<file path="config.mk">
export PLATFORM = ihp-sg13g2
export DESIGN_NAME = pipe_adder
export DESIGN_NICKNAME = d
export VERILOG_FILES = /design/src/rtl/pipe_adder.sv
export SDC_FILE = /design/constraint.sdc
export NUM_CORES = 1
export LEC_CHECK = 0
export ABC_AREA = 1
export ABC_CLOCK_PERIOD_IN_PS = 2100
export BUFFER_PORTS_ARGS = -buffer_cell sg13g2_buf_4
export CAP_MARGIN = 20
export CORE_ASPECT_RATIO = 0.8
export CORE_UTILIZATION = 50
export CTS_BUF_LIST = sg13g2_buf_16
export DETAILED_ROUTE_END_ITERATION = 10
export MAX_ROUTING_LAYER = Metal4
export PLACE_DENSITY = 0.72
export SLEW_MARGIN = 5
export SYNTH_ARGS = -nofsm -noshare
export SYNTH_HDL_FRONTEND = slang
export SYNTH_SLANG_ARGS = --single-unit
</file>
<file path="constraint.sdc">
create_clock -name clk -period 2.1 [get_ports clk]
set_clock_uncertainty 0.15 [all_clocks]
set_input_delay 0.42 -clock clk [delete_from_list [all_inputs] [get_ports clk]]
set_output_delay 0.42 -clock clk [all_outputs]
set_load 0.1 [all_outputs]
</file>
<file path="src/rtl/pipe_adder.sv">
// pipe_adder: STAGES-deep pipelined WIDTH-bit add/sub with valid/ready; PIPE_ADDER_SAT_EN enables signed saturation.
module pipe_adder #(
  parameter int WIDTH = 32,
  parameter int STAGES = 4
) (
  input  logic             clk,
  input  logic             rst,
  input  logic             in_valid,
  output logic             in_ready,
  input  logic [WIDTH-1:0] a,
  input  logic [WIDTH-1:0] b,
  input  logic             cin,
  input  logic             sub,
  output logic             out_valid,
  input  logic             out_ready,
  output logic [WIDTH-1:0] sum,
  output logic             cout,
  output logic             ovf
);
  localparam int CW = WIDTH / STAGES;
  logic adv, c0, ovf_n;
  logic [WIDTH-1:0] bp;
  assign adv = out_ready | ~out_valid;
  assign in_ready = adv;
  assign bp = sub ? ~b : b;
  assign c0 = sub | cin;
  for (genvar k = 0; k < STAGES; k++) begin : g
    localparam int BW = WIDTH - k * CW;
    // acc holds resolved sum chunks below k and untouched A chunks above; b keeps only unadded chunks
    logic [WIDTH-1:0] acc_i, acc_n, acc_q;
    logic [BW-1:0] b_i;
    logic c_i, v_i, c_q, v_q;
    logic [CW:0] r;
    if (k == 0) begin : src
      assign acc_i = a;
      assign b_i = bp;
      assign c_i = c0;
      assign v_i = in_valid;
    end else begin : src
      assign acc_i = g[k-1].acc_q;
      assign b_i = g[k-1].bs.b_q;
      assign c_i = g[k-1].c_q;
      assign v_i = g[k-1].v_q;
    end
    assign r = {1'b0, acc_i[k*CW +: CW]} + {1'b0, b_i[CW-1:0]} + (CW+1)'(c_i);
    always_comb begin
      acc_n = acc_i;
      acc_n[k*CW +: CW] = r[CW-1:0];
`ifdef PIPE_ADDER_SAT_EN
      if (k == STAGES - 1 && ovf_n) acc_n = {acc_i[WIDTH-1], {(WIDTH-1){~acc_i[WIDTH-1]}}};
`endif
    end
    always_ff @(posedge clk) begin
      if (rst) begin
        acc_q <= '0;
        c_q <= 1'b0;
        v_q <= 1'b0;
      end else if (adv) begin
        acc_q <= acc_n;
        c_q <= r[CW];
        v_q <= v_i;
      end
    end
    if (k < STAGES - 1) begin : bs
      logic [BW-CW-1:0] b_q;
      always_ff @(posedge clk) begin
        if (rst) b_q <= '0;
        else if (adv) b_q <= b_i[BW-1:CW];
      end
    end else begin : last
      assign ovf_n = (acc_i[WIDTH-1] == b_i[CW-1]) & (r[CW-1] != acc_i[WIDTH-1]);
      always_ff @(posedge clk) begin
        if (rst) ovf <= 1'b0;
        else if (adv) ovf <= ovf_n;
      end
    end
  end
  assign sum = g[STAGES-1].acc_q;
  assign cout = g[STAGES-1].c_q;
  assign out_valid = g[STAGES-1].v_q;
endmodule

</file>
==> impl_metrics.yaml, run 1 <==
run_status:
  status: "finished, violations left"
  violations: "fanout limit"
worst_setup_path:
  cp-start-kind: "flop"
  crit-reg2reg-launch: "g[2].bs.b_q[0]$_SDFFE_PP0P_"
  r2r_slack_ns: 0.35
  critPathArrivalTime_ns: 1.75
  crit_required_ns: 2.10
  r2r-end: "sum[31]$_SDFFE_PP0P_"
  worstSetupEndpointType: "flop"
  cp_max_fo: 3
  reg2reg_depth: 17
  path_class: "reg -> reg"
pwr:
  switching_share_pct: 17.4
  clkPwrFrac_pct: 43.7
  power-per-cell-area_mw_per_mm2: 504
  peakVddDrop_uv: 11400
  fin_total_pwr_mw: 10.6
  p_comb_share_pct: 7.3
  leakagePower_nw: 754
  p_int_mw: 8.79
  p_switching_mw: 1.85
  pwr-share-seq_pct: 49.0
place:
  io_buffer_count: 105
  dp_slack_ns: 0.185
  placed_area_mm2: 0.0188
  globalplace.congestion: 0.634
  hpwl_mm: 21.4
  placedCellCount: 1239
grt:
  grt_overflow_total: 0
  use_metal4_pct: 0
  grt_use_total_pct: 11.6
  grt_max_degree: 17
  antenna_found_initial: 0
  use_metal3_pct: 14.9
  grt_busiest_layer: "Metal2"
  grt_pass1_wl_mm: 44.0
  use_metal2_pct: 19.0
  grt_pass1_vias: 7114
final_layout:
  syn_to_final_growth_pct: 34.6
  fin_nets: 1360
  final_cell_count_no_fill: 1295
  diodes: 0
  drive_gt1_share_pct: 15.8
  finish.instance_area_mm2: 0.0211
timing:
  fin_crit_sh_pct: 83.2
  hold_violations: 0
  layout_setup_ws_ns: 0.353
  relSlewSlack_pct: 90.7
  min_period_ns: 1.75
  drv_fanout: 1
  setup_tns_ns: 0
  rsz0062_at_grt: "no"
  fmax_ghz: 0.572
  worstMarginPinSlew_ns: 0.234
  drv_slew: 0
  setup_viol: 0
route:
  via_per_inst: 5.18
  drt.antenna.violating_nets: 0
  drc: 0
  metal4WireLength_um: 323
  wl_per_cell_um: 21.4
  first_pass_iters: 4
  wl_metal3_mm: 13.7
  vias: 6707
  metal2Wirelength_mm: 13.7
  first_iter_violations: 265
  drt-total-wl_mm: 27.8
die:
  core_area_mm2: 0.0306
  fp.dieH_um: 193
  die_area_mm2: 0.0450
  rows: 41
  fp.dieW_um: 233
  initial_core_util_pct: 51.3
  io_pins: 106
  taps: 0
cts:
  cts_tree: "built"
  worstSkewPairLatency_ns: 0.29
  clock_path_buffers: 3
  cts_made_buffers: 49
  ctsResizeCount: 0
  postCtsHoldBufs: 0
  cts-root-buf: "buf_16"
  h-tree-depth: 5
  path_clk_slew_ns: 0.02
  cts_setup_buffers: 0
  cts_sinks: 185
synthesis:
  ys_warn_count: 1
  synth_area_leader_cell: "dfrbpq_1"
  synthCells: 909
  syn-cell-area_mm2: 0.0157
  avgSynthCellArea_um2: 17.2
  yosysSeqAreaShare_pct: 57.8
  synth_seq_cells: 185
  synth_top_area_share_pct: 57.8
  synth.distinct_cells: 19
  yosys-top-cells-area: "dfrbpq_1, o21ai_1, a21oi_1"
worst_hold_path:
  hold_end: "out_valid$_SDFFE_PP0P_"
  hold_start: "rst"
  min_path_type: "in -> reg"
  min_path_cells: 2
flow_run:
  maxCapViolCount: 0
-- layer usage --
| layer | vias up | share of wire [%] |
|---|---|---|
| Metal1 | 3769 | - |
| Metal2 | 2878 | 50 |
| Metal3 | 60 | 49 |
| Metal4 | 0 | 1.2 |
| Metal5 | - | 0 |
-- cells by family (layout without fill, tap and decap cells) --
family | Yosys count | count (layout) | share of synthesized area, %
flip-flops | 185 | 185 | 57.8
AO/OA/AOI/OAI | 380 | 380 | 22.1
XOR/XNOR | 90 | 90 | 8.34
buffers and inverters | 162 | 364 | 6.49
other | 1 | 185 | 0.0463
AND/OR/NAND/NOR | 91 | 91 | 5.23
-- power groups by stage --
stage / clock (mW) / combinational [mW] / sequential [mW]
CTS: 4.70 / 0.779 / 5.21
floorplan: 0 / 0.402 / 5.34
detailed placement: 0 / 0.772 / 5.24
global route: 4.86 / 0.861 / 5.23
finish: 4.65 / 0.777 / 5.21
global placement: 0 / 0.757 / 5.24
-- sequential cells by signal (all words and copies together), names as in the netlist --
register	cells
g.v_q	3
g.acc_q	96
g.c_q	3
out_valid	1
cout	1
g.bs.b_q	48
sum	32
ovf	1
-- synthesized netlist by cell type (all sizes together) --
| cell type | number |
|---|---|
| inv | 97 |
| xnor2 | 57 |
| xor2 | 33 |
| or2 | 1 |
| nand2 | 78 |
| nor2 | 4 |
| nand4 | 1 |
| nor2b | 3 |
| dfrbpq | 185 |
| a21oi | 189 |
| buf | 65 |
| o21ai | 191 |
| tiehi | 1 |
| nand3 | 4 |
-- worst max-delay path by stage --
stage | cells after the start | start | end | slack, ns
floorplan | 5 | out_valid$_SDFFE_PP0P_ | in_ready | 0.26
global placement | 15 | sub | g[0].acc_q[7]$_SDFFE_PP0P_ | 0.25
detailed placement | 7 | sub | g[0].bs.b_q[12]$_SDFFE_PP0P_ | 0.19
CTS | 17 | g[2].bs.b_q[0]$_SDFFE_PP0P_ | sum[31]$_SDFFE_PP0P_ | 0.32
global route | 17 | g[2].bs.b_q[0]$_SDFFE_PP0P_ | sum[31]$_SDFFE_PP0P_ | 0.17
finish | 17 | g[2].bs.b_q[0]$_SDFFE_PP0P_ | sum[31]$_SDFFE_PP0P_ | 0.35
-- critical path, stage by stage, from the launching register on --
cell and delay, ns:
dfrbpq_1 0.19, xor2_1 0.15, nand2_1 0.08, o21ai_1 0.08, nand2_1 0.09, o21ai_1 0.10, nand2_2 0.08, nand2_2 0.05
nand2_2 0.05, nand2_2 0.05, nand2_2 0.05, nand2_2 0.05, nand2_2 0.05, nand2_2 0.05, nand2_2 0.10, nand2_1 0.07
a21oi_1 0.09, a21oi_1 0.09
-- metrics by stage --
stage | util, % | hold WS, ns
floorplan | - | 0.118
global placement | 61.6 | 0.129
detailed placement | 61.6 | 0.132
CTS | 69.0 | 0.0935
global route | 69.0 | 0.108
finish | 69.0 | 0.117
-- cell usage in the layout (no fill, tap or decap), drive strengths merged --
cell and count:
nand4 1, dfrbpq 185, nor2b 3, a21oi 189, buf 260, or2 1, xor2 33, nand3 4
inv 104, nor2 4, nand2 78, xnor2 57, o21ai 191, tiehi 185
-- cell type report --
type | count | area (um^2)
Clock buffer | 49 | 2220
Inverter | 97 | 528
Clock inverter | 7 | 38.1
Tie cell | 185 | 1340
Timing Repair Buffer | 211 | 2320
Sequential cell | 185 | 9060
Multi-Input combinational cell | 561 | 5580
Fill cell | 1419 | 9470
(Power assumes the default switching activity.)
==> run 2, diff against run 1 <==
Settings changed: ABC_AREA 1 to 0, ABC_CLOCK_PERIOD_IN_PS 2100 to 1800, PLACE_DENSITY 0.72 to 0.71.
Clock period 2.1 ns to 1.8 ns, I/O delays scaled along.
==> impl_metrics.yaml, run 2 <==
grt:
  grt_max_degree: 17
  grt_use_total_pct: 12.4
  grt_pass1_wl_mm: 51.9
  grt_pass1_vias: 8271
  antenna_found_initial: 0
  grt_overflow_total: 0
final_layout:
  largest-register: "g.acc_q"
  layout.cells.most_common: "nand2_1"
  nFillCells: 1692
  largest_reg_flops: 96
  diodes: 0
  syn_to_final_growth_pct: 30.8
  fin_nets: 1546
  drive_gt1_share_pct: 12.2
  final_cell_mix: "nand2_1, dfrbpq_1, tiehi"
route:
  wl_metal3_mm: 12.7
  metal2Wirelength_mm: 18.6
  metal4WireLength_um: 433
  via_per_inst: 5.28
  top_layer: "Metal4"
  drc: 0
  wl_per_cell_um: 21.4
  vias: 7813
  drt.antenna.violating_nets: 0
  first_pass_iters: 4
  first_iter_violations: 356
  drt-total-wl_mm: 31.7
cts:
  h-tree-depth: 5
  postCtsHoldBufs: 0
  cts-root-buf: "buf_16"
  cts_sinks: 185
  path_clk_slew_ns: 0.02
  cts_setup_buffers: 0
  cts_tree: "built"
  cts_made_buffers: 49
  ctsResizeCount: 0
  worstSkewPairLatency_ns: 0.29
  clock_path_buffers: 3
synthesis:
  synth_most_common_cell: "nand2_1"
  synthCells: 1104
  synth.distinct_cells: 36
  synth_top_area_share_pct: 52.3
  synth_seq_cells: 185
  yosys-top-cells-area: "dfrbpq_1, nand2_1, a21oi_1"
  synthTopCellsByCount: "nand2_1, dfrbpq_1, a21oi_1"
  avgSynthCellArea_um2: 15.7
  ys_warn_count: 1
  syn-cell-area_mm2: 0.0173
  yosysSeqAreaShare_pct: 52.3
  synthFlopType: "dfrbpq_1"
  synth_area_leader_cell: "dfrbpq_1"
worst_setup_path:
  critical-path-max-stage-delay_ns: 0.28
  cp_max_fo: 5
  worstSetupEndpointType: "flop"
  path_cells: "a22oi_1 > a221oi_1 > nor4_1 > nor4_2 > xnor2_1 > o21ai_1"
  path_buf_inv: 0
  path_class: "reg -> reg"
  crit_required_ns: 1.80
  cp-start-kind: "flop"
  slowest_stage: "a221oi_1"
  critPathTopFamily: "compound AO/OA/AOI/OAI gates"
  critPathArrivalTime_ns: 1.60
pwr:
  power-per-cell-area_mw_per_mm2: 540
  fin_total_pwr_mw: 12.2
  leakagePower_nw: 833
  peakVddDrop_uv: 16400
timing:
  hold_violations: 0
  drv_slew: 0
  fmax_ghz: 0.622
  setup_tns_ns: 0
  worstMarginPinSlew_ns: 0.318
  rsz0062_at_grt: "no"
  fin_crit_sh_pct: 89.3
  drv_fanout: 1
  min_period_ns: 1.61
  relSlewSlack_pct: 87.3
  setup_viol: 0
die:
  die_area_mm2: 0.0490
  fp.dieH_um: 201
  initial_core_util_pct: 51.4
  taps: 0
  fp.dieW_um: 243
  core_area_mm2: 0.0337
  rows: 43
  io_pins: 106
run_status:
  violations: "fanout limit"
  status: "finished, violations left"
worst_hold_path:
  min_path_type: "in -> reg"
place:
  globalplace.congestion: 0.619
  hpwl_mm: 24.6
  io_buffer_count: 105
flow_run:
  maxCapViolCount: 0
-- run 2: cell families (layout without fill, tap and decap cells) --
logic type             Yosys count  in the layout  synth area share, %
multiplexers                     6              6                0.639
buffers and inverters          104            297                 4.70
other                            1            185               0.0419
AND/OR/NAND/NOR                523            523                 24.3
XOR/XNOR                        80             80                 6.70
AO/OA/AOI/OAI                  205            205                 11.3
flip-flops                     185            185                 52.3
-- run 2: report_power, final --
part | total [mW] | switching (mW) | internal [mW]
Sequential | 5.98 | 0.111 | 5.87
Clock | 5.47 | 1.51 | 3.95
Combinational | 0.791 | 0.461 | 0.330
-- run 2: final timing paths --
check	from	endpoint	slack, ns	cells past startpoint
worst max-delay path	g[0].bs.b_q[0]$_SDFFE_PP0P_	g[1].acc_q[14]$_SDFFE_PP0P_	0.19	6
worst min register to register	g[1].acc_q[14]$_SDFFE_PP0P_	g[1].acc_q[14]$_SDFFE_PP0P_	0.14	2
worst max register to register	g[0].bs.b_q[0]$_SDFFE_PP0P_	g[1].acc_q[14]$_SDFFE_PP0P_	0.19	6
worst min-delay path	a[19]	g[0].acc_q[19]$_SDFFE_PP0P_	0.1	3
-- run 2: per-layer routing --
layer	GRT usage, %	vias to the layer above
Metal2	24.0	3369
Metal5	-	-
Metal4	0	0
Metal1	-	4352
Metal3	12.9	92
-- run 2: through the flow --
| step | instances | hold slack, ns | utilization [%] | setup WS [ns] | instance area, um^2 |
|---|---|---|---|---|---|
| 4_1_cts | 1481 | 0.0703 | 67.2 | 0.153 | 22700 |
| 2_1_floorplan | 1288 | 0.116 | - | 0.0968 | 18700 |
| 5_1_grt | 1481 | 0.0647 | 67.2 | 0.0495 | 22700 |
| 6_report | 1481 | 0.0964 | 67.2 | 0.193 | 22700 |
| 3_3_place_gp | 1425 | 0.130 | 60.5 | 0.120 | 20400 |
| 3_5_place_dp | 1425 | 0.132 | 60.5 | 0.111 | 20400 |
-- run 2: area by class of cell --
class                      count  area [um^2]  area share [%]
clock inverter                 7         38.1           0.168
timing repair buffer         221         2440            10.8
sequential                   185         9060            40.0
clock buffer                  49         2220            9.81
tie                          185         1340            5.93
multi-input combinational    814         7440            32.8
inverter                      20          109           0.481
-- run 2: worst reg2reg max path, stage by stage (launching register included) --
cell	delay [ns]
dfrbpq_1	0.23
a22oi_1	0.12
a221oi_1	0.28
nor4_1	0.13
nor4_2	0.28
xnor2_1	0.16
o21ai_1	0.11
==> run 3, diff against run 2 <==
Settings changed: CELL_PAD_IN_SITES_DETAIL_PLACEMENT from default to 1, CELL_PAD_IN_SITES_GLOBAL_PLACEMENT from default to 1, CORE_UTILIZATION 50 to 47, CTS_CLUSTER_DIAMETER from default to 200, PLACE_DENSITY 0.71 to default, PLACE_DENSITY_LB_ADDON from default to 0.1, SETUP_SLACK_MARGIN from default to 0.3.
==> impl_metrics.yaml, run 3 (synthesis gave the netlist of run 2 again) <==
timing:
  setup_viol: 0
  min_period_ns: 1.51
  relSlewSlack_pct: 89.2
  rsz0062_at_grt: "yes"
  fin_crit_sh_pct: 83.7
  fmax_ghz: 0.664
  setup_tns_ns: 0
  drv_slew: 0
  drv_fanout: 1
  hold_violations: 0
  worstMarginPinSlew_ns: 0.270
route:
  drt.antenna.violating_nets: 0
  first_pass_iters: 4
  drc: 0
  drt-total-wl_mm: 37.7
  vias: 8313
  wl_per_cell_um: 24.9
  first_iter_violations: 334
  via_per_inst: 5.49
worst_setup_path:
  reg2reg_depth: 9
  path_cells: "a21oi_2 > nor4_2 > nor4_2 > buf_1 > nor3_2 > buf_1 > nor2_2 > or4_1 > and4_1"
  critPathArrivalTime_ns: 1.54
  worstSetupEndpointType: "flop"
  path_depth: 9
  path_class: "reg -> reg"
  path_buf_inv: 2
  critPathTopFamily: "simple AND/OR/NAND/NOR gates"
  cp_max_fo: 4
  crit_required_ns: 1.83
  slowest_stage: "dfrbpq_1"
  critical-path-max-stage-delay_ns: 0.22
  cp-start-kind: "flop"
die:
  core_area_mm2: 0.0364
  fp.dieH_um: 207
  taps: 0
  rows: 45
  die_area_mm2: 0.0516
  io_pins: 106
  initial_core_util_pct: 47.6
  fp.dieW_um: 250
pwr:
  power-per-cell-area_mw_per_mm2: 532
  switching_share_pct: 17.4
  pwr-share-seq_pct: 48.6
  p_switching_mw: 2.14
  p_comb_share_pct: 6.8
  clkPwrFrac_pct: 44.5
  leakagePower_nw: 828
  peakVddDrop_uv: 13700
  p_int_mw: 10.2
grt:
  antenna_found_initial: 0
  grt_pass1_wl_mm: 58.7
  grt_use_total_pct: 13.2
  grt_max_degree: 17
  grt_overflow_total: 0
  grt_pass1_vias: 8719
cts:
  cts_made_buffers: 49
  h-tree-depth: 5
  path_clk_slew_ns: 0.02
  clock_path_buffers: 3
  cts_tree: "built"
  cts_sinks: 185
  worstSkewPairLatency_ns: 0.29
  cts-root-buf: "buf_16"
  postCtsHoldBufs: 0
final_layout:
  final_cell_mix: "nand2_1, tiehi, dfrbpq_1"
  layout.cells.most_common: "nand2_1"
  diodes: 0
  largest-register: "g.acc_q"
  drive_gt1_share_pct: 15.1
  largest_reg_flops: 96
  syn_to_final_growth_pct: 33.6
  final_core_util_pct: 63.6
  fin_nets: 1578
place:
  hpwl_mm: 27.2
  globalplace.congestion: 0.625
  io_buffer_count: 105
worst_hold_path:
  min_path_type: "in -> reg"
  min_path_cells: 2
flow_run:
  maxCapViolCount: 0
run_status:
  violations: "fanout limit"
  status: "finished, violations left"
[run 3: cell types whose count changed in the layout (fill, tap and decap cells not counted), sizes merged]
| cell | previous run | this run |
|---|---|---|
| buf | 270 | 302 |
| inv | 27 | 28 |
[run 3: worst reg2reg max path, stage by stage (launching register included)]
cell and delay [ns]:
dfrbpq_1 0.22, a21oi_2 0.11, nor4_2 0.18, nor4_2 0.09
buf_1 0.10, nor3_2 0.12, buf_1 0.11, nor2_2 0.04
or4_1 0.19, and4_1 0.09
[run 3: area by class of cell]
cell class | instances | area [um^2]
Sequential cell | 185 | 9100
Tie cell | 185 | 1340
Multi-Input combinational cell | 814 | 7560
Timing Repair Buffer | 253 | 2760
Fill cell | 2385 | 13300
Clock inverter | 8 | 43.5
Inverter | 20 | 114
Clock buffer | 49 | 2220
[run 3: timing repair]
item,in CTS,in global routing
setup buffers,10,26
setup endpoints to repair,14,21
pin swaps,9,31
endpoints found under the hold margin,0,0
gates resized for setup,9,41
[run 3: metrics by stage]
stage	setup slack, ns	instances	hold slack, ns	power [mW]	area (um^2)
after floorplan	0.214	1288	0.116	6.53	18700
after global placement	0.160	1421	0.132	6.78	20300
after detailed placement	0.0842	1421	0.133	6.81	20300
after CTS	0.274	1488	0.0695	12.3	22700
after global routing	0.206	1514	0.0757	12.6	23100
final	0.294	1514	0.0903	12.3	23100
[run 3: per-layer routing]
layer,vias up,GRT usage [%],routed length [um]
Metal5,-,-,0
Metal4,0,0,931
Metal3,117,13.2,14100
Metal2,3769,26.5,22700
Metal1,4427,-,-
[run 3: worst paths after layout]
path,start,slack (ns),to
setup reg to reg,g[2].acc_q[24]$_SDFFE_PP0P_,0.29,sum[30]$_SDFFE_PP0P_
setup / recovery,g[2].acc_q[24]$_SDFFE_PP0P_,0.29,sum[30]$_SDFFE_PP0P_
hold reg to reg,g[1].acc_q[14]$_SDFFE_PP0P_,0.13,g[2].acc_q[14]$_SDFFE_PP0P_
hold / removal,rst,0.09,g[0].acc_q[31]$_SDFFE_PP0P_
[run 3: power groups by stage]
stage	Sequential (mW)	Clock, mW	Combinational, mW
2_1_floorplan	6.06	0	0.469
3_3_place_gp	6.01	0	0.773
3_5_place_dp	6.02	0	0.794
4_1_cts	5.98	5.52	0.811
5_1_grt	6.01	5.70	0.932
6_report	5.99	5.48	0.837
